===== src/rtl/carrd_vissue.sv =====
// carrd_vissue: in-order vector issue sequencer for the CARRD coprocessor.
// Buffers pre-decoded vector instructions with their scalar snapshots, tracks
// pending vreg writes in a 32-bit scoreboard, and dispatches the head entry to
// its functional unit when that unit is free and no RAW/WAW hazard exists.
// Ports:
//   clk, rst                 clock, synchronous active-high reset
//   in_valid/in_ready        enqueue handshake (in_ready is registered !full)
//   in_instr, in_xdata       payload carried to the FU
//   in_fu                    target FU; NUM_FU encodes vconfig
//   in_vd/vs1/vs2, flags     register indices and operand-use flags
//   in_span                  LMUL group size (1, 2 or 4; others act as 1)
//   fu_busy, fu_done         per-FU backpressure and completion pulse
//   disp_*                   registered one-cycle dispatch pulse and payload
//   q_count, sb_pending      occupancy and scoreboard
//   idle                     queue empty, scoreboard clear, nothing in flight
module carrd_vissue #(
  parameter int unsigned QDEPTH = 4,
  parameter int unsigned NUM_FU = 3,
  parameter int unsigned FUW    = $clog2(NUM_FU + 1)
) (
  input  logic                      clk,
  input  logic                      rst,
  input  logic                      in_valid,
  output logic                      in_ready,
  input  logic [31:0]               in_instr,
  input  logic [31:0]               in_xdata,
  input  logic [FUW-1:0]            in_fu,
  input  logic [4:0]                in_vd,
  input  logic [4:0]                in_vs1,
  input  logic [4:0]                in_vs2,
  input  logic                      in_writes_vd,
  input  logic                      in_uses_vs1,
  input  logic                      in_uses_vs2,
  input  logic [2:0]                in_span,
  input  logic [NUM_FU-1:0]         fu_busy,
  input  logic [NUM_FU-1:0]         fu_done,
  output logic                      disp_valid,
  output logic [NUM_FU-1:0]         disp_fu,
  output logic                      disp_vconfig,
  output logic [31:0]               disp_instr,
  output logic [31:0]               disp_xdata,
  output logic [4:0]                disp_vd,
  output logic [$clog2(QDEPTH):0]   q_count,
  output logic [31:0]               sb_pending,
  output logic                      idle
);

  localparam int unsigned PW = $clog2(QDEPTH);
  localparam int unsigned CW = PW + 1;

  typedef struct packed {
    logic [31:0]    instr;
    logic [31:0]    xdata;
    logic [FUW-1:0] fu;
    logic [4:0]     vd;
    logic [4:0]     vs1;
    logic [4:0]     vs2;
    logic           writes_vd;
    logic           uses_vs1;
    logic           uses_vs2;
    logic [2:0]     span;
  } entry_t;

  // Register group bitmap r .. r+span-1, wrapping modulo 32.
  function automatic logic [31:0] grp_mask(input logic [4:0] r, input logic [2:0] span);
    logic [31:0] m;
    m = 32'h0;
    m[r] = 1'b1;
    if (span == 3'd2 || span == 3'd4) m[r + 5'd1] = 1'b1;
    if (span == 3'd4) begin
      m[r + 5'd2] = 1'b1;
      m[r + 5'd3] = 1'b1;
    end
    return m;
  endfunction

  entry_t            r_q [QDEPTH];
  logic [PW-1:0]     r_head, r_tail;
  logic [CW-1:0]     r_count;
  logic [31:0]       r_sb;
  logic [NUM_FU-1:0] r_inflight;
  logic [31:0]       r_fu_mask [NUM_FU];
  logic              r_in_ready, r_idle;
  logic              r_disp_valid, r_disp_vconfig;
  logic [NUM_FU-1:0] r_disp_fu;
  logic [31:0]       r_disp_instr, r_disp_xdata;
  logic [4:0]        r_disp_vd;

  entry_t            w_in_entry, w_head;
  logic              w_push, w_issue, w_is_vcfg, w_fu_free, w_raw, w_waw;
  logic [NUM_FU-1:0] w_fu_oh, w_done, w_inflight_nxt;
  logic [31:0]       w_vd_mask, w_clr, w_set, w_sb_nxt;
  logic [CW-1:0]     w_count_nxt;

  // Issue decision, scoreboard and occupancy next-state.
  always_comb begin
    w_in_entry     = '{in_instr, in_xdata, in_fu, in_vd, in_vs1, in_vs2,
                       in_writes_vd, in_uses_vs1, in_uses_vs2, in_span};
    w_head         = r_q[r_head];
    w_push         = in_valid && r_in_ready && (r_count != CW'(QDEPTH));
    w_is_vcfg      = (w_head.fu >= FUW'(NUM_FU));
    w_vd_mask      = grp_mask(w_head.vd, w_head.span);
    w_raw          = (w_head.uses_vs1 && |(grp_mask(w_head.vs1, w_head.span) & r_sb)) ||
                     (w_head.uses_vs2 && |(grp_mask(w_head.vs2, w_head.span) & r_sb));
    w_waw          = w_head.writes_vd && |(w_vd_mask & r_sb);
    w_fu_free      = 1'b0;
    w_fu_oh        = '0;
    w_done         = fu_done & r_inflight;
    w_clr          = 32'h0;
    for (int i = 0; i < int'(NUM_FU); i++) begin
      if (FUW'(i) == w_head.fu) begin
        w_fu_free  = !fu_busy[i] && !r_inflight[i];
        w_fu_oh[i] = 1'b1;
      end
      if (w_done[i]) w_clr = w_clr | r_fu_mask[i];
    end
    // vconfig waits for a fully drained machine.
    w_issue        = (r_count != '0) &&
                     (w_is_vcfg ? ((r_sb == 32'h0) && (r_inflight == '0))
                                : (w_fu_free && !w_raw && !w_waw));
    w_set          = (w_issue && !w_is_vcfg && w_head.writes_vd) ? w_vd_mask : 32'h0;
    // Dispatch-set bits take precedence over done-clear bits.
    w_sb_nxt       = (r_sb & ~w_clr) | w_set;
    w_inflight_nxt = (r_inflight & ~w_done) |
                     ((w_issue && !w_is_vcfg) ? w_fu_oh : '0);
    w_count_nxt    = r_count + CW'(w_push) - CW'(w_issue);
  end

  // Queue payload storage; pointers and count carry the valid state.
  always_ff @(posedge clk) begin
    if (!rst && w_push) r_q[r_tail] <= w_in_entry;
  end

  // Control state and registered outputs.
  always_ff @(posedge clk) begin
    if (rst) begin
      r_head         <= '0;
      r_tail         <= '0;
      r_count        <= '0;
      r_sb           <= 32'h0;
      r_inflight     <= '0;
      r_in_ready     <= 1'b0;
      r_idle         <= 1'b1;
      r_disp_valid   <= 1'b0;
      r_disp_fu      <= '0;
      r_disp_vconfig <= 1'b0;
      r_disp_instr   <= 32'h0;
      r_disp_xdata   <= 32'h0;
      r_disp_vd      <= 5'h0;
      for (int i = 0; i < int'(NUM_FU); i++) r_fu_mask[i] <= 32'h0;
    end else begin
      if (w_push)  r_tail <= r_tail + PW'(1);
      if (w_issue) r_head <= r_head + PW'(1);
      r_count        <= w_count_nxt;
      r_sb           <= w_sb_nxt;
      r_inflight     <= w_inflight_nxt;
      r_in_ready     <= (w_count_nxt != CW'(QDEPTH));
      r_idle         <= (w_count_nxt == '0) && (w_sb_nxt == 32'h0) && (w_inflight_nxt == '0);
      r_disp_valid   <= w_issue;
      r_disp_fu      <= (w_issue && !w_is_vcfg) ? w_fu_oh : '0;
      r_disp_vconfig <= w_issue && w_is_vcfg;
      r_disp_instr   <= w_issue ? w_head.instr : 32'h0;
      r_disp_xdata   <= w_issue ? w_head.xdata : 32'h0;
      r_disp_vd      <= w_issue ? w_head.vd : 5'h0;
      for (int i = 0; i < int'(NUM_FU); i++) begin
        if (w_done[i]) r_fu_mask[i] <= 32'h0;
        if (w_issue && !w_is_vcfg && w_fu_oh[i])
          r_fu_mask[i] <= w_head.writes_vd ? w_vd_mask : 32'h0;
      end
    end
  end

  assign in_ready     = r_in_ready;
  assign idle         = r_idle;
  assign q_count      = r_count;
  assign sb_pending   = r_sb;
  assign disp_valid   = r_disp_valid;
  assign disp_fu      = r_disp_fu;
  assign disp_vconfig = r_disp_vconfig;
  assign disp_instr   = r_disp_instr;
  assign disp_xdata   = r_disp_xdata;
  assign disp_vd      = r_disp_vd;

endmodule


===== config.mk =====
export PLATFORM = asap7
export DESIGN_NAME = carrd_vissue
export DESIGN_NICKNAME = d
export VERILOG_FILES = /design/src/rtl/carrd_vissue.sv
export SDC_FILE = /design/constraint.sdc
export NUM_CORES = 1
export LEC_CHECK = 0
export ABC_CLOCK_PERIOD_IN_PS = 1935
export BUFFER_PORTS_ARGS = -buffer_cell BUFx2_ASAP7_75t_R
export CAP_MARGIN = 20
export CORE_AREA = 1 1 33.2 49.5
export CORNER = TC
export DETAILED_ROUTE_END_ITERATION = 12
export DIE_AREA = 0 0 34.2 50.5
export GPL_ROUTABILITY_DRIVEN = 0
export PLACE_DENSITY = 0.39
export SLEW_MARGIN = 20
export SYNTH_ARGS = -nofsm -noshare
export SYNTH_HDL_FRONTEND = slang
export SYNTH_SLANG_ARGS = --single-unit

===== constraint.sdc =====
# times in ps, capacitances in fF
create_clock -name clk -period 1935 [get_ports clk]
set_input_delay 387 -clock clk [delete_from_list [all_inputs] [get_ports clk]]
set_output_delay 387 -clock clk [all_outputs]
set_load 5 [all_outputs]

; After elaboration in Yosys (flattened, before gate mapping)
; Memory sizes are Yosys's and may differ from the RTL's. A register that Yosys moved wholly into a read port is not among the register bits.
; Cells that the tools add are included.
[classes]
n_bitwise = 28
div_mod_pow = 0
n_mux = 73
n_reduce_logical = 56
add_sub_neg = 13
eq_ne = 6
order_cmp = 25
n_mul = 0
shifts = 0
[ops]
columns = operator, n
row1 = $mux W32, 17
row2 = $or A32 B32 Y32, 12
row3 = $and A32 B32 Y32, 4
row4 = $reduce_or A32 Y1, 3
row5 = $lt A5 B6 Y1 const B, 12
row6 = $logic_not A32 Y1, 2
row7 = $demux W1 S5, 12
row8 = $ge A5 B1 Y1 const B, 12
row9 = $mux W1, 41
row10 = $logic_and A1 B1 Y1, 33
row11 = $not A32 Y32, 1
row12 = $add A5 B2 Y5 const B, 6
row13 = $add A5 B1 Y5 const B, 3
row14 = $logic_not A1 Y1, 10
row15 = $logic_not A3 Y1, 3
row16 = $and A3 B3 Y3, 2
row17 = $ne A3 B3 Y1 const B, 2
row18 = $or A1 B1 Y1, 6
row19 = $add A2 B1 Y2 const B, 2
row20 = $mux W2, 2
row21 = $add A3 B1 Y3, 1
row22 = $eq A3 B2 Y1 const B, 1
row23 = $eq A3 B3 Y1 const B, 1
row24 = $mux W3, 1
row25 = other kinds (11), 12
[totals]
out_inout_bits = 111
elab_cells = 216
rom_bits = 0
input_bits = 96
mem_count = 2
ram_bits = 444
reg_bits = 118
latch_bits = 0
[mem_list]
columns = name, words, word_bits, read_ports, rd_clocked_by_memory_dff, wr, line
row1 = r_q, 4, 87, 1, 1, 1, 77  ; entry_t r_q [QDEPTH];
row2 = r_fu_mask, 3, 32, 3, 0, 3, 82  ; logic [31:0] r_fu_mask [NUM_FU];

; Depth between registers and ports, before layout
; Gate-level depths: netlist of the first run.
[logic_depth]
depth_word = 26
depth_mapped = 29

; Least setup slack after synthesis of the first run
; Ideal clock, no wire load.
[synth_timing]
path_type = input to register
from = input fu_busy[0]
to = register r_idle (netlist: idle)
path_stages = 21
arrival_ps = 939.5
setup_ps = 20.2
slack_ps = 975.4
cell_sequence = NOR2x1 AO222x2 AND4x1 OA211x2 AND4x1 AOI21x1 OA31x2 NOR2x2 BUFx2 AND2x2 OAI21x1 FAx1 XNOR2x2 XNOR2x2 AND5x1 AND4x1 OAI21x1 AO21x1 OAI21x1 AND4x1 AO31x2
[synth_via]
elab_chain_cells = 16
elab_cells_between_ends = 21
classes_between = add/sub (1) / mux (6) / bitwise (2) / reduce/logical (12)
[synth_lines]
columns = element, line
row1 = from (decl), 35  ; input logic [NUM_FU-1:0] fu_busy,
row2 = $logic_not A1 Y1 *, 112  ; w_fu_free = !fu_busy[i] && !r_inflight[i];
row3 = $logic_and A1 B1 Y1 *, 112
row4 = $mux W1 * (3 in series), 111  ; if (FUW'(i) == w_head.fu) begin
row5 = $logic_and A1 B1 Y1 * (2 in series), 120  ; : (w_fu_free && !w_raw && !w_waw));
row6 = $mux W1 *, 119  ; (w_is_vcfg ? ((r_sb == 32'h0) && (r_inflight == '0))
row7 = $logic_and A1 B1 Y1 *, 118  ; w_issue = (r_count != '0) &&
row8 = $logic_and A1 B1 Y1, "121, 125"
row9 = $logic_and A1 B1 Y1, 121  ; w_set = (w_issue && !w_is_vcfg && w_head.writes_vd) ? w_vd_mask : 32'h0;
row10 = $mux W32, 121
row11 = $or A32 B32 Y32, 123  ; w_sb_nxt = (r_sb & ~w_clr) | w_set;
row12 = $logic_not A32 Y1, 158  ; r_idle <= (w_count_nxt == '0) && (w_sb_nxt == 32'h0) && (w_inflight_nxt == '0);
row13 = $logic_and A1 B1 Y1, 158
row14 = $logic_and A1 B1 Y1 *, 158
row15 = to (signal assigned), 158
row16 = to (decl), 83  ; logic r_in_ready, r_idle;
; Every way passes the cells marked *; elsewhere a longest branch is shown, timed or not.
; A chain may end at the register's enable or synchronous reset.

==> results.md, run 1 <==
Outcome:
- The run finished with clean final reports.

STA:
- The smallest clock period supported by the final layout is computed as 1179 ps.
- The period utilization is 60.93%.
- Setup violations remaining at the end of the flow were counted as 0.
- The slew at the pin with the worst max-slew slack is 251.3 ps.
- The tightest slew margin relative to the limit is 21.46%.
- The fmax is 0.8482 GHz.
- Setup repair after global routing left no endpoint under its margin.
- The worst hold slack after final layout is 62.90 ps.
- The worst clock skew is 10.66 ps.
- The number of failing hold endpoints at the final stage was 0.
- The max-slew violation count was 0.
- Setup total negative slack on the finished layout was measured at 0 ps.

Die:
- The effective utilization at floorplan is 24.86%.
- The placeable core region is 1553 µm².
- The area enclosed by the die boundary is 1727 µm².
- In this run the horizontal extent of the chip is 34.20 µm.
- The die outline height is 50.50 µm.
- 207 I/O pins were placed.
- After floorplanning, the core was divided into 179 placement rows.

Layout:
- The layout net count is 3178.
- The fraction of final layout cells sized beyond drive strength 1 is 23.15%.
- Summing all non-filler instances in the final layout gives an area of 421.8 µm².
- The share of the core filled with cells in the final layout is 27.17%.
- The final cell count without fillers is 3554.
- The number of diodes added for antenna fixing is 0.
- The growth of design area from synthesis to finish is 9.272%.

Routing:
- The average wire per standard cell is 3.257 µm.
- The count of routing violations after the opening detailed-route iteration is 700.
- The count of antenna-violating nets left after detailed routing is 0.
- The detailed router put a total of 4796 µm of wire on M2.
- Using the TritonRoute via totals, the vias-per-cell ratio works out to 7.635.
- Detailed routing placed a total of 744 µm of wire on M4.
- The uppermost layer routed is M5.
- The post-route DRC violation count is 0.
- Summed over all layers, the routed wires come to 11580 µm.
- The iteration count of the initial detailed-routing pass is 4.
- Wire segments on M3 add up to 5657 µm in the final route.
- The overall via count from detail_route is 27140.

Placed design:
- The placed instances occupy a cell area of 398.9 µm².
- After legalization and detailed placement, the total HPWL measured 7697 µm.
- In this run, placement finished with an instance count of 3483.
- The number of port buffers is 206.

Run:
- Across the run, the number of max-cap violations was 0.

Critical path:
- The start-to-end type of the worst setup path is reg2reg.
- Setup slack on the worst reg-to-reg path comes out at 756 ps.
- The type of element capturing the critical path is a flop.
- The arrival time of data at the critical path endpoint is 1252 ps.
- The peak fanout along the critical path is 49.
- The required time of the critical path is 2008 ps.
- The worst setup path is launched from a flop.

Synth:
- For this run, the leading register cell type out of synthesis is DFFHQNx1_ASAP7_75t_R.
- The top cell type's share of synthesized area is 42.60%.
- The sequential-to-total area share from yosys stat is 42.60%.
- Of all cell types, the one taking the most synthesized area is DFFHQNx1_ASAP7_75t_R.
- The mean area per synthesized cell is 0.1272 µm².
- By area the synthesized netlist is led by DFFHQNx1_ASAP7_75t_R (43%), NOR2x1_ASAP7_75t_R (8.7%), AO21x1_ASAP7_75t_R (8.5%), OA211x2_ASAP7_75t_R (5.3%), NAND2x1_ASAP7_75t_R (4.9%).
- Of all flip-flops after synthesis, the portion carrying an async set or reset was 0%.
- Counting flops and latches in the post-synthesis netlist gives 564.
- Counting every net in the synthesized netlist gives 3133.
- The area of the mapped netlist is 386.0 µm².
- Synthesis handed over a netlist of 3036 instances.
- The Yosys warning count is 1.
- The number of distinct library cells after synthesis is 46.

CTS:
- The latest clock arrival within the worst-skew pair is 88 ps.
- CTS built an H-tree with a depth of 2.
- The number of clock sinks seen by CTS is 564.
- Once the clock tree was built, the resizer swapped 0 gates to a different size.
- The tree is rooted in a BUFx16f_ASAP7_75t_R.
- The TritonCTS buffer count is 34.
- The number of setup buffers added after CTS is 0.
- TritonCTS built the clock tree.
- Buffers inserted to repair hold after CTS numbered 0.
- The deepest clock path buffer count is 3.
- The clock transition at the register clock pins on the worst setup and hold paths after CTS is 18 ps.

Pwr:
- The leakage power is 374.1 nW.
- In this run the power density over the cells is 4465 nW/µm².
- The maximum vdd ir drop is 1.658 mV.

Worst hold path:
- The launch point of the worst hold path is r_fu_mask[1][28]$_SDFFCE_PN0P_.
- The class of the most critical hold timing path is reg2reg.

Global route:
- The remaining global-route overflow is 0.
- Global routing used 7.750% of the available tracks.
- The global-route wire length before repair is 16210 µm.
- The largest net degree at the start of global routing is 119.
- The via count of the first global-routing pass came to 24310.
[final cells by class]
cell class	count	area (µm²)
Clock buffer	49	17.25
Sequential cell	564	164.5
Inverter	378	16.59
Tap cell	448	13.06
Fill cell	7259	1131
Timing Repair Buffer	239	21.52
Multi-Input combinational cell	1864	187.1
Clock inverter	12	1.764
[path summary, 6_finish.rpt]
check | endpoint | cells past startpoint
max | idle$_SDFF_PP1_ | 24
min | r_fu_mask[1][28]$_SDFFCE_PN0P_ | 2
min reg2reg | r_fu_mask[1][28]$_SDFFCE_PN0P_ | 2
max reg2reg | idle$_SDFF_PP1_ | 24
[synth_stat cells (18+ instances only)]
cell,number
NAND2x1_ASAP7_75t_R,217
AND2x2_ASAP7_75t_R,75
OAI21x1_ASAP7_75t_R,30
OA21x2_ASAP7_75t_R,78
AOI21x1_ASAP7_75t_R,39
OR4x1_ASAP7_75t_R,30
AO32x1_ASAP7_75t_R,133
BUFx3_ASAP7_75t_R,22
OR2x2_ASAP7_75t_R,18
OR3x1_ASAP7_75t_R,67
DFFHQNx1_ASAP7_75t_R,564
AND4x1_ASAP7_75t_R,35
AO21x1_ASAP7_75t_R,373
INVx1_ASAP7_75t_R,377
AO211x2_ASAP7_75t_R,22
OA211x2_ASAP7_75t_R,176
BUFx2_ASAP7_75t_R,199
AO221x1_ASAP7_75t_R,19
NOR2x1_ASAP7_75t_R,383
AND3x1_ASAP7_75t_R,65
[power breakdown]
group / internal (mW) / switching [mW]
combinational: 0.372 / 0.518
sequential: 0.569 / 0.0846
clock: 0.203 / 0.136
total: 1.14 / 0.739
[metrics by stage]
stage | worst slack (ps) | power [mW]
after floorplan | 975.4 | 1.422
after global placement | 772.5 | 1.548
after detailed placement | 769.5 | 1.544
after CTS | 769.5 | 1.881
after global routing | 712.2 | 1.947
final | 756.0 | 1.883
[sequential cells by signal, summed over array words and instances (netlist names), 2 cells and up, named ones only]
register,flops
r_q,348
r_fu_mask,96
disp_instr,32
disp_xdata,32
sb_pending,32
disp_vd,5
disp_fu,3
q_count,3
r_inflight,3
r_head,2
r_tail,2
[cells by family (layout without fill, tap and decap cells)]
kind of cell / after synthesis / count (layout) / synth area share, %
compound gates: 939 / 939 / 26.83
xor+xnor: 10 / 10 / 0.4154
fa+ha+maj: 1 / 1 / 0.05287
buf+inv: 608 / 678 / 8.924
flops: 564 / 564 / 42.60
simple gates: 914 / 914 / 21.18
[critical path, stage by stage, from the launching register on]
cell and delay, ps:
DFFHQNx3_ASAP7_75t_R 105, INVx3_ASAP7_75t_R 74, BUFx6f_ASAP7_75t_R 60, OA211x2_ASAP7_75t_R 37, NOR2x1_ASAP7_75t_R 61, AND2x2_ASAP7_75t_R 76, AO22x1_ASAP7_75t_R 52, AO22x1_ASAP7_75t_R 61
AO33x2_ASAP7_75t_R 57, OR5x1_ASAP7_75t_R 50, OA31x2_ASAP7_75t_R 31, OA31x2_ASAP7_75t_R 38, NOR2x2_ASAP7_75t_R 42, AND2x2_ASAP7_75t_R 37, OAI21x1_ASAP7_75t_R 13, FAx1_ASAP7_75t_R 26
XNOR2x2_ASAP7_75t_R 41, XNOR2x2_ASAP7_75t_R 33, AND5x1_ASAP7_75t_R 41, AND4x1_ASAP7_75t_R 38, OAI21x1_ASAP7_75t_R 13, AO21x1_ASAP7_75t_R 26, OAI21x1_ASAP7_75t_R 13, AND4x1_ASAP7_75t_R 35
AO31x2_ASAP7_75t_R 22
[cell usage in the layout (no fill, tap or decap), drive strengths merged, types with 2 or more instances in the layout]
master,synthesis,routed
OR4,30,30
OA31,3,3
OA22,13,13
BUF,230,288
AO33,3,3
AOI211,11,11
OAI22,11,11
OR3,67,67
OA222,5,5
AO221,19,19
XNOR2,9,9
CKINVDC,0,2
AOI22,4,4
AND3,65,65
OR2,18,18
OA21,78,78
AND4,35,35
OR5,7,7
NOR2,384,384
NAND2,217,217
OAI21,30,30
OA33,6,6
AND2,76,76
AO32,133,133
AOI221,2,2
AO222,2,2
AND5,13,13
AOI21,39,39
AO22,7,7
DFFHQN,564,564
INV,378,388
AO211,22,22
OA211,176,176
AO21,373,373
[routing by layer]
metal | vias to the layer above | global-route usage [%]
M1 | 10480 | -
M2 | 15320 | 17.37
M3 | 1160 | 16.23
M4 | 180 | 2.101
M5 | 0 | 1.893
M6 | 0 | 0
M7 | - | 0
Note: power is estimated with default switching activity, not from simulation.
==> run 2: changes to the inputs <==
Settings changed: ABC_AREA set to 1, ABC_CLOCK_PERIOD_IN_PS 1935 to 1000, CORE_AREA 1 1 33.2 49.5 to 1 1 33.9 50.5, DIE_AREA 0 0 34.2 50.5 to 0 0 34.9 51.5, PLACE_DENSITY 0.39 to 0.4.
Clock period 1935 ps to 1000 ps, I/O delays scaled along.
==> results.md, run 2 <==
CTS:
- The clock net in this run drives a total of 564 sinks.
- The library cell used as clock root buffer is BUFx16f_ASAP7_75t_R.
- After clock tree synthesis, the clock-pin slew on the worst setup and hold paths is 16 ps.
- The number of levels in the clock H-tree is 2.
- The TritonCTS buffer count is 34.
- The deepest clock path buffer count is 3.
- Post-CTS timing repair inserted 0 buffers for setup.
- In this run, post-CTS repair resized a total of 0 instances.
- The latest clock arrival within the worst-skew pair is 88 ps.
- TritonCTS built the clock tree.
- In this run, post-CTS hold repair placed 0 buffers.

Synth:
- The sequential-to-total area share from yosys stat is 40.83%.
- The mean area per synthesized cell is 0.1255 µm².
- The top cell type's share of synthesized area is 40.83%.
- The leading cell type by number of instances after synthesis is DFFHQNx1_ASAP7_75t_R.
- The number of distinct library cells after synthesis is 34.
- Ranked by total cell area, the synthesized netlist is headed by DFFHQNx1_ASAP7_75t_R (41%), NAND2x1_ASAP7_75t_R (10%), AO21x1_ASAP7_75t_R (8.4%), NOR2x1_ASAP7_75t_R (8.1%), OA21x2_ASAP7_75t_R (6.6%).
- The share of flip-flops with an asynchronous set or reset after synthesis is 0%.
- After technology mapping, the gate count stands at 3211.
- When the netlist entered floorplanning its net count stood at 3308.
- For this run, the number of Yosys warnings is 1.
- For this run, the leading register cell type out of synthesis is DFFHQNx1_ASAP7_75t_R.
- The post-synthesis cell type with the largest combined area is DFFHQNx1_ASAP7_75t_R.
- In the synthesized netlist, the cells that appear most often are DFFHQNx1_ASAP7_75t_R (564), NAND2x1_ASAP7_75t_R (461), AO21x1_ASAP7_75t_R (389).
- The area of the mapped netlist is 402.8 µm².
- After synthesis the netlist holds a flip-flop and latch count of 564.

STA:
- The fmax is 1.177 GHz.
- The final critical-path required period is 849.3 ps.
- In the final timing run, aggregate negative setup slack is 0 ps.
- The worst clock skew is 10.12 ps.
- Hold timing on the final database bottoms out at a slack of 62.29 ps.
- The max-slew violation count came to 0.
- In this run the tightest slew margin relative to its limit is 19.80%.
- The number of setup violations in the final report is 0.
- The slew at the pin with the worst max-slew slack is 256.6 ps.
- The period utilization is 84.93%.
- Setup repair after global routing left no endpoint under its margin.
- Setup slack closes at 150.7 ps.
- The number of failing hold endpoints at the final stage came to 0.

Global route:
- The first global-routing pass estimated 16280 µm of wire.
- The overall routing resource usage is 7.411%.
- The via count of the first global-routing pass is 24940.
- Summed over all layers, the global routing overflow is 0.
- The largest net degree at the start of global routing is 106.

Run:
- The tool flagged a number of max-cap violations equal to 0.

Layout:
- The flip-flop count of the largest register, all copies and words added is 348.
- The number of antenna diodes in the final layout is 0.
- The largest register by flop count is r_q.
- The layout net count is 3378.
- The largest registers in the layout are r_q: 348 flops, r_fu_mask: 96 flops.
- The fraction of final layout cells sized beyond drive strength 1 is 19.92%.
- The final cell count without fillers is 3762.
- At the end of the flow the core is filled with cells to 27.09%.
- After filler insertion, the fill cell instance count of the layout stands at 7374.
- In the layout the commonest cells are DFFHQNx1_ASAP7_75t_R (562), NAND2x1_ASAP7_75t_R (461), AO21x1_ASAP7_75t_R (389), NOR2x1_ASAP7_75t_R (375), INVx1_ASAP7_75t_R (308).
- The growth of design area from synthesis to finish is 9.103%.
- The library cell used most frequently in the layout, excluding fill and tap cells, is DFFHQNx1_ASAP7_75t_R.
- After routing the design area is 439.5 µm².

Placed design:
- Detailed placement ended at an HPWL of 7445 µm.
- The number of port buffers is 206.
- Counting tap cells, the placed design contains a total of 3699 instances.
- The placement-stage cell area is 418.6 µm².
- Prior to clock tree synthesis, the placed netlist has a worst setup slack of 154.8 ps.

Worst hold path:
- The class of the most critical hold timing path is reg2reg.

Pwr:
- The post-route total power is 3.321 mW.
- Per report_power, the clock group accounts for 19.6% of the total.
- Net switching is 41.49% of the power.
- Cell internal power was estimated by the tool at 1.943 mW.
- In this run the static leakage power is 393.6 nW.
- In this run the power spent charging and discharging nets is 1.378 mW.
- The total power divided by cell area is 7557 nW/µm².
- VDD sags by at most 3.281 mV.
- The share of power burned in registers is 33.4%.
- The part of the power in combinational logic is 47.0%.

Routing:
- After detailed routing, the average wire length per cell comes to 3.009 µm.
- The count of routing violations after the opening detailed-route iteration is 551.
- The post-route DRC violation count is 0.
- After detailed routing, the total wire length is 11320 µm.
- The count of nets left with antenna violations once routing finished came out at 0.
- The overall via count from detail_route is 27360.
- The first detailed-routing pass ran for 5 iterations.
- The number of vias per cell after detailed routing is 7.272.

Critical path:
- The endpoint of the most critical register-to-register path is idle$_SDFF_PP1_.
- At the worst endpoint, the required time is 1067 ps.
- The arrival time of data at the critical path endpoint is 917 ps.
- The worst setup path endpoint is idle$_SDFF_PP1_.
- In this run the worst path has a maximum fanout of 99.
- The reg-to-reg setup timing slack is 151 ps.
- The worst setup path is captured at a flop.
- The path length in cells of the critical path is 29.
- STA classifies the critical path startpoint as a flop.
- The number of buffers and inverters on the critical path is 4.
- The worst register-to-register path has a depth of 29.
- The slowest stage of the critical path is the BUFx6f_ASAP7_75t_R cell.
- The start-to-end type of the worst setup path is reg2reg.
- The largest delay contributor family on the critical path is simple AND/OR/NAND/NOR gates.
- The most prevalent standard cell on the critical path is NOR2x1_ASAP7_75t_R.
- For this run, the slowest stage of the critical path takes 74 ps.

Die:
- The effective utilization at floorplan is 24.83%.
- The placeable core region is 1622 µm².
- The die outline height is 51.50 µm.
- From left edge to right edge, the die measures 34.90 µm.
- The count of pins on the block boundary is 207.
- In this run the core area contains 183 standard-cell rows.
- The die covers 1797 µm².

Outcome:
- The flow ran to the end, and the final reports show no timing, DRC or antenna violations.
## run 2: layout make-up
type	instances	area, µm²	share of cell area (%)
Clock buffer	48	17.07	3.885
Clock inverter	11	2.056	0.4678
Inverter	314	13.92	3.168
Multi-Input combinational cell	2130	208.6	47.46
Sequential cell	564	164.5	37.43
Tap cell	458	13.36	3.039
Timing Repair Buffer	237	20.00	4.551
## run 2: worst min-delay path by stage
stage | start | end | slack (ps) | depth (start not counted)
3_3_place_gp | r_fu_mask[1][31]$_SDFFCE_PN0P_ | r_fu_mask[1][31]$_SDFFCE_PN0P_ | 62 | 2
5_1_grt | r_fu_mask[1][15]$_SDFFCE_PN0P_ | r_fu_mask[1][15]$_SDFFCE_PN0P_ | 64 | 2
3_5_place_dp | r_fu_mask[1][6]$_SDFFCE_PN0P_ | r_fu_mask[1][6]$_SDFFCE_PN0P_ | 62 | 2
4_1_cts | r_fu_mask[1][6]$_SDFFCE_PN0P_ | r_fu_mask[1][6]$_SDFFCE_PN0P_ | 63 | 2
6_report | r_fu_mask[1][1]$_SDFFCE_PN0P_ | r_fu_mask[1][1]$_SDFFCE_PN0P_ | 62 | 2
2_1_floorplan | r_fu_mask[0][0]$_SDFFCE_PN0P_ | r_fu_mask[0][0]$_SDFFCE_PN0P_ | 61 | 2
## run 2: cell families after synthesis
| logic type | after synthesis | synth area share [%] |
|---|---|---|
| DFF | 564 | 40.83 |
| and+or+nand+nor | 980 | 21.79 |
| AOI/OAI and AO/OA | 1145 | 29.78 |
| buffers and inverters | 517 | 7.398 |
| adders and majority gates | 1 | 0.05067 |
| xor gates and xnor gates | 4 | 0.1593 |
## run 2: layer usage
layer	vias to the layer above	global-route usage (%)	wire (µm)
M1	10800	-	-
M2	15520	17.05	4773
M3	899	15.39	5543
M4	140	2.227	755
M5	0	1.267	247
M6	0	0	0
M7	-	0	0
## run 2: worst reg2reg max path, delay by kind of cell, from the launching register on
kind,cells,stage delay [ps]
AOI/OAI and AO/OA,5,122
adders and majority gates,1,24
buffers and inverters,4,158
xor gates and xnor gates,3,107
DFF,1,72
and+or+nand+nor,16,348
## run 2: power groups by stage
stage	Clock, mW	Sequential [mW]	Combinational [mW]
after floorplan	0	1.12	1.37
after global placement	0	1.14	1.57
after detailed placement	0	1.14	1.57
after CTS	0.664	1.11	1.57
after global routing	0.684	1.12	1.65
final	0.651	1.11	1.56
==> run 3: changes to the inputs <==
Settings changed: ABC_AREA 1 to 0, ABC_CLOCK_PERIOD_IN_PS 1000 to 740, CORE_AREA 1 1 33.9 50.5 to 1 1 33.2 49.5, DIE_AREA 0 0 34.9 51.5 to 0 0 34.2 50.5.
Clock period 1000 ps to 740 ps, I/O delays scaled along.
==> results.md, run 3 (synthesis results as in run 1) <==
Outcome:
- The flow ran to the end, but the final reports show violations.
- The checks that failed: negative setup slack.

Placed design:
- Prior to clock tree synthesis, the placed netlist has a worst setup slack of -78.66 ps.
- After detailed placement, the total cell area comes to 423.3 µm².
- Once placement completed, the tool counted placed cells totaling 3738.
- The half-perimeter wire length after detailed placement is 8480 µm.
- The number of port buffers is 206.

STA:
- The period utilization is 109.8%.
- Setup slack on the critical path of the routed design comes to -72.42 ps.
- Timing would allow up to 1.231 GHz.
- Setup violations remaining at the end of the flow were counted as 1.
- The max-slew violation count was 0.
- At the pin with the least slew margin, the transition time is 231.2 ps.
- The number of failing hold endpoints at the final stage is 0.
- The smallest clock period supported by the final layout is computed as 812.4 ps.
- The tightest slew margin relative to the limit is 27.76%.
- For the final routed database, the setup TNS stands at -72.42 ps.
- Across the routed clock network, the largest skew measured is 9.143 ps.
- Setup repair after global routing could not meet its margin everywhere.

Critical path:
- The endpoint identified for the worst register-to-register timing path is idle$_SDFF_PP1_.
- The worst setup path is captured at a flop.
- The slowest cell on the critical path is DFFHQNx3_ASAP7_75t_R.
- The number of buffer and inverter stages on the critical path is 4.
- The number of cells on the worst reg-to-reg path is 26.
- The required time of the critical path is 811 ps.
- Counting stages on the worst path, the most repeated cell is OAI21x1_ASAP7_75t_R.
- The worst setup path endpoint is idle$_SDFF_PP1_.
- In this run the number of cells on the critical path is 26.
- Data arrives at the worst endpoint at 883 ps.
- The critical path launch point type is a flop.
- In this run the worst path has a maximum fanout of 9.
- The start-to-end type of the worst setup path is reg2reg.
- The largest delay contributor family on the critical path is compound AO/OA/AOI/OAI gates.
- Setup slack on the worst reg-to-reg path comes out at -72 ps.
- On the worst path, the slowest cell contributes a delay of 80 ps.

Die:
- The die outline height is 50.50 µm.
- The placeable core region is 1553 µm².
- The count of pins on the block boundary is 207.
- The die covers 1727 µm².
- Row generation in the floorplan step produced 179 rows.
- For this configuration, the core starts out at a cell density of 24.86%.
- The die width is 34.20 µm.

Layout:
- More flip-flops sit in one register than any other, and that register is r_q.
- The post-route netlist has 29.09% of its cells at a drive strength greater than 1.
- The finished layout holds 3807 standard cells, fillers aside.
- The register with the most flip-flops in the layout has 348 of them.
- 0 antenna diodes ended up in the layout.
- In the final design database the tool counted 3431 nets.
- In the final layout, the registers with the most flip-flops are r_q: 348 flops, r_fu_mask: 96 flops.
- From synthesis to final layout, the design area changed by 15.02%.
- In the layout the commonest cells are DFFHQNx1_ASAP7_75t_R (562), NOR2x1_ASAP7_75t_R (382), INVx1_ASAP7_75t_R (376), AO21x1_ASAP7_75t_R (373), BUFx3_ASAP7_75t_R (243).
- Leaving out fill and tap cells, the most frequent cell in the layout is DFFHQNx1_ASAP7_75t_R.
- The final design area excluding fillers is 444.0 µm².

CTS:
- The latest clock arrival within the worst-skew pair is 89 ps.
- The deepest clock path buffer count is 3.
- The clock transition at the register clock pins on the worst setup and hold paths after CTS is 16 ps.
- The clock net in this run drives a total of 564 sinks.
- The TritonCTS buffer count is 34.
- The H-tree generated during clock tree synthesis spans 2 levels.
- TritonCTS built the clock tree.
- The root buffer cell chosen for the clock tree is BUFx16f_ASAP7_75t_R.

Global route:
- The via count of the first global-routing pass is 25030.
- The global-route wire length before repair is 16590 µm.
- Summed over all layers, the global routing overflow is 0.
- The largest net degree at the start of global routing is 105.
- The overall routing resource usage is 7.934%.

Pwr:
- The post-route total power is 5.348 mW.
- Power spread over the standard cell area amounts to 12040 nW/µm².
- In this run the static leakage power is 408.7 nW.
- The maximum vdd ir drop is 3.396 mV.

Routing:
- In the routed design, unresolved DRC markers number 0.
- After detailed routing, the average wire length per cell comes to 3.097 µm.
- The detail route stage leaves a number of antenna-violating nets equal to 0.
- The iteration count of the initial detailed-routing pass is 5.
- The count of routing violations after the opening detailed-route iteration is 681.
- The routed design has 11790 µm of wire.
- Dividing the detail-routed via count by the number of cells gives 7.283.
- The overall via count from detail_route is 27730.

Run:
- The total of max-cap violations is 0.

Worst hold path:
- The min-delay analysis places its worst path in the category reg2reg.
-- run 3: cell count changes in the layout (fill, tap and decap cells not counted), moves of 56 or more --
cell,delta
BUFx3_ASAP7_75t_R,+230
NAND2x1_ASAP7_75t_R,-244
OAI21x1_ASAP7_75t_R,-83
INVx1_ASAP7_75t_R,+68
OA21x2_ASAP7_75t_R,-184
AOI21x1_ASAP7_75t_R,-173
OA211x2_ASAP7_75t_R,+171
OR3x1_ASAP7_75t_R,+56
-- run 3: routing by layer --
metal | part of all wire (%) | wire, µm | up-vias | GRT usage, %
M1 | - | - | 10990 | -
M2 | 39 | 4591 | 15410 | 16.79
M3 | 50 | 5945 | 1147 | 17.21
M4 | 7.3 | 865 | 181 | 2.535
M5 | 3.3 | 387 | 0 | 1.859
M6 | 0 | 0 | 0 | 0
M7 | 0 | 0 | - | 0
-- run 3: tightest hold or removal path: cells and delay by family, from the launching register on --
| kind | cells | cell delay [ps] |
|---|---|---|
| flops | 1 | 48 |
| buf+inv | 1 | 9 |
| compound gates | 1 | 19 |
-- run 3: metrics by stage --
step	utilization [%]	hold slack [ps]
after floorplan	-	61.63
after global placement	27.26	62.35
after detailed placement	27.26	62.86
after CTS	28.57	63.18
after global routing	28.60	64.78
final	28.60	62.76
-- run 3: power breakdown --
group / switching [mW] / internal [mW] / total (mW)
clock network: 0.358 / 0.531 / 0.889
registers: 0.212 / 1.49 / 1.70
logic: 1.46 / 1.30 / 2.76
-- run 3: worst min path at each step --
stage / start / end / cells after the start
floorplan: r_fu_mask[1][11]$_SDFFCE_PN0P_ / r_fu_mask[1][11]$_SDFFCE_PN0P_ / 2
global placement: r_fu_mask[1][31]$_SDFFCE_PN0P_ / r_fu_mask[1][31]$_SDFFCE_PN0P_ / 2
detailed placement: r_fu_mask[1][9]$_SDFFCE_PN0P_ / r_fu_mask[1][9]$_SDFFCE_PN0P_ / 2
CTS: r_fu_mask[1][9]$_SDFFCE_PN0P_ / r_fu_mask[1][9]$_SDFFCE_PN0P_ / 2
global route: r_fu_mask[1][8]$_SDFFCE_PN0P_ / r_fu_mask[1][8]$_SDFFCE_PN0P_ / 2
finish: r_fu_mask[1][9]$_SDFFCE_PN0P_ / r_fu_mask[1][9]$_SDFFCE_PN0P_ / 2
-- run 3: area by class of cell --
| type | count | area (µm²) |
|---|---|---|
| flip-flops and latches | 564 | 164.5 |
| well taps | 448 | 13.06 |
| fillers | 7183 | 1109 |
| multi-input cells | 1864 | 187.5 |
| repair inverters | 1 | 0.08748 |
| clock inverters | 10 | 1.925 |
| repair buffers | 491 | 43.05 |
| clock buffers | 51 | 17.28 |
| inverters | 378 | 16.64 |
-- run 3: repair_timing --
item,in CTS,in global routing
endpoints found under the setup margin,1,1
gates resized for setup,14,0
hold buffers,0,0
gates cloned,4,0
pin swaps,6,1
setup buffers,3,0
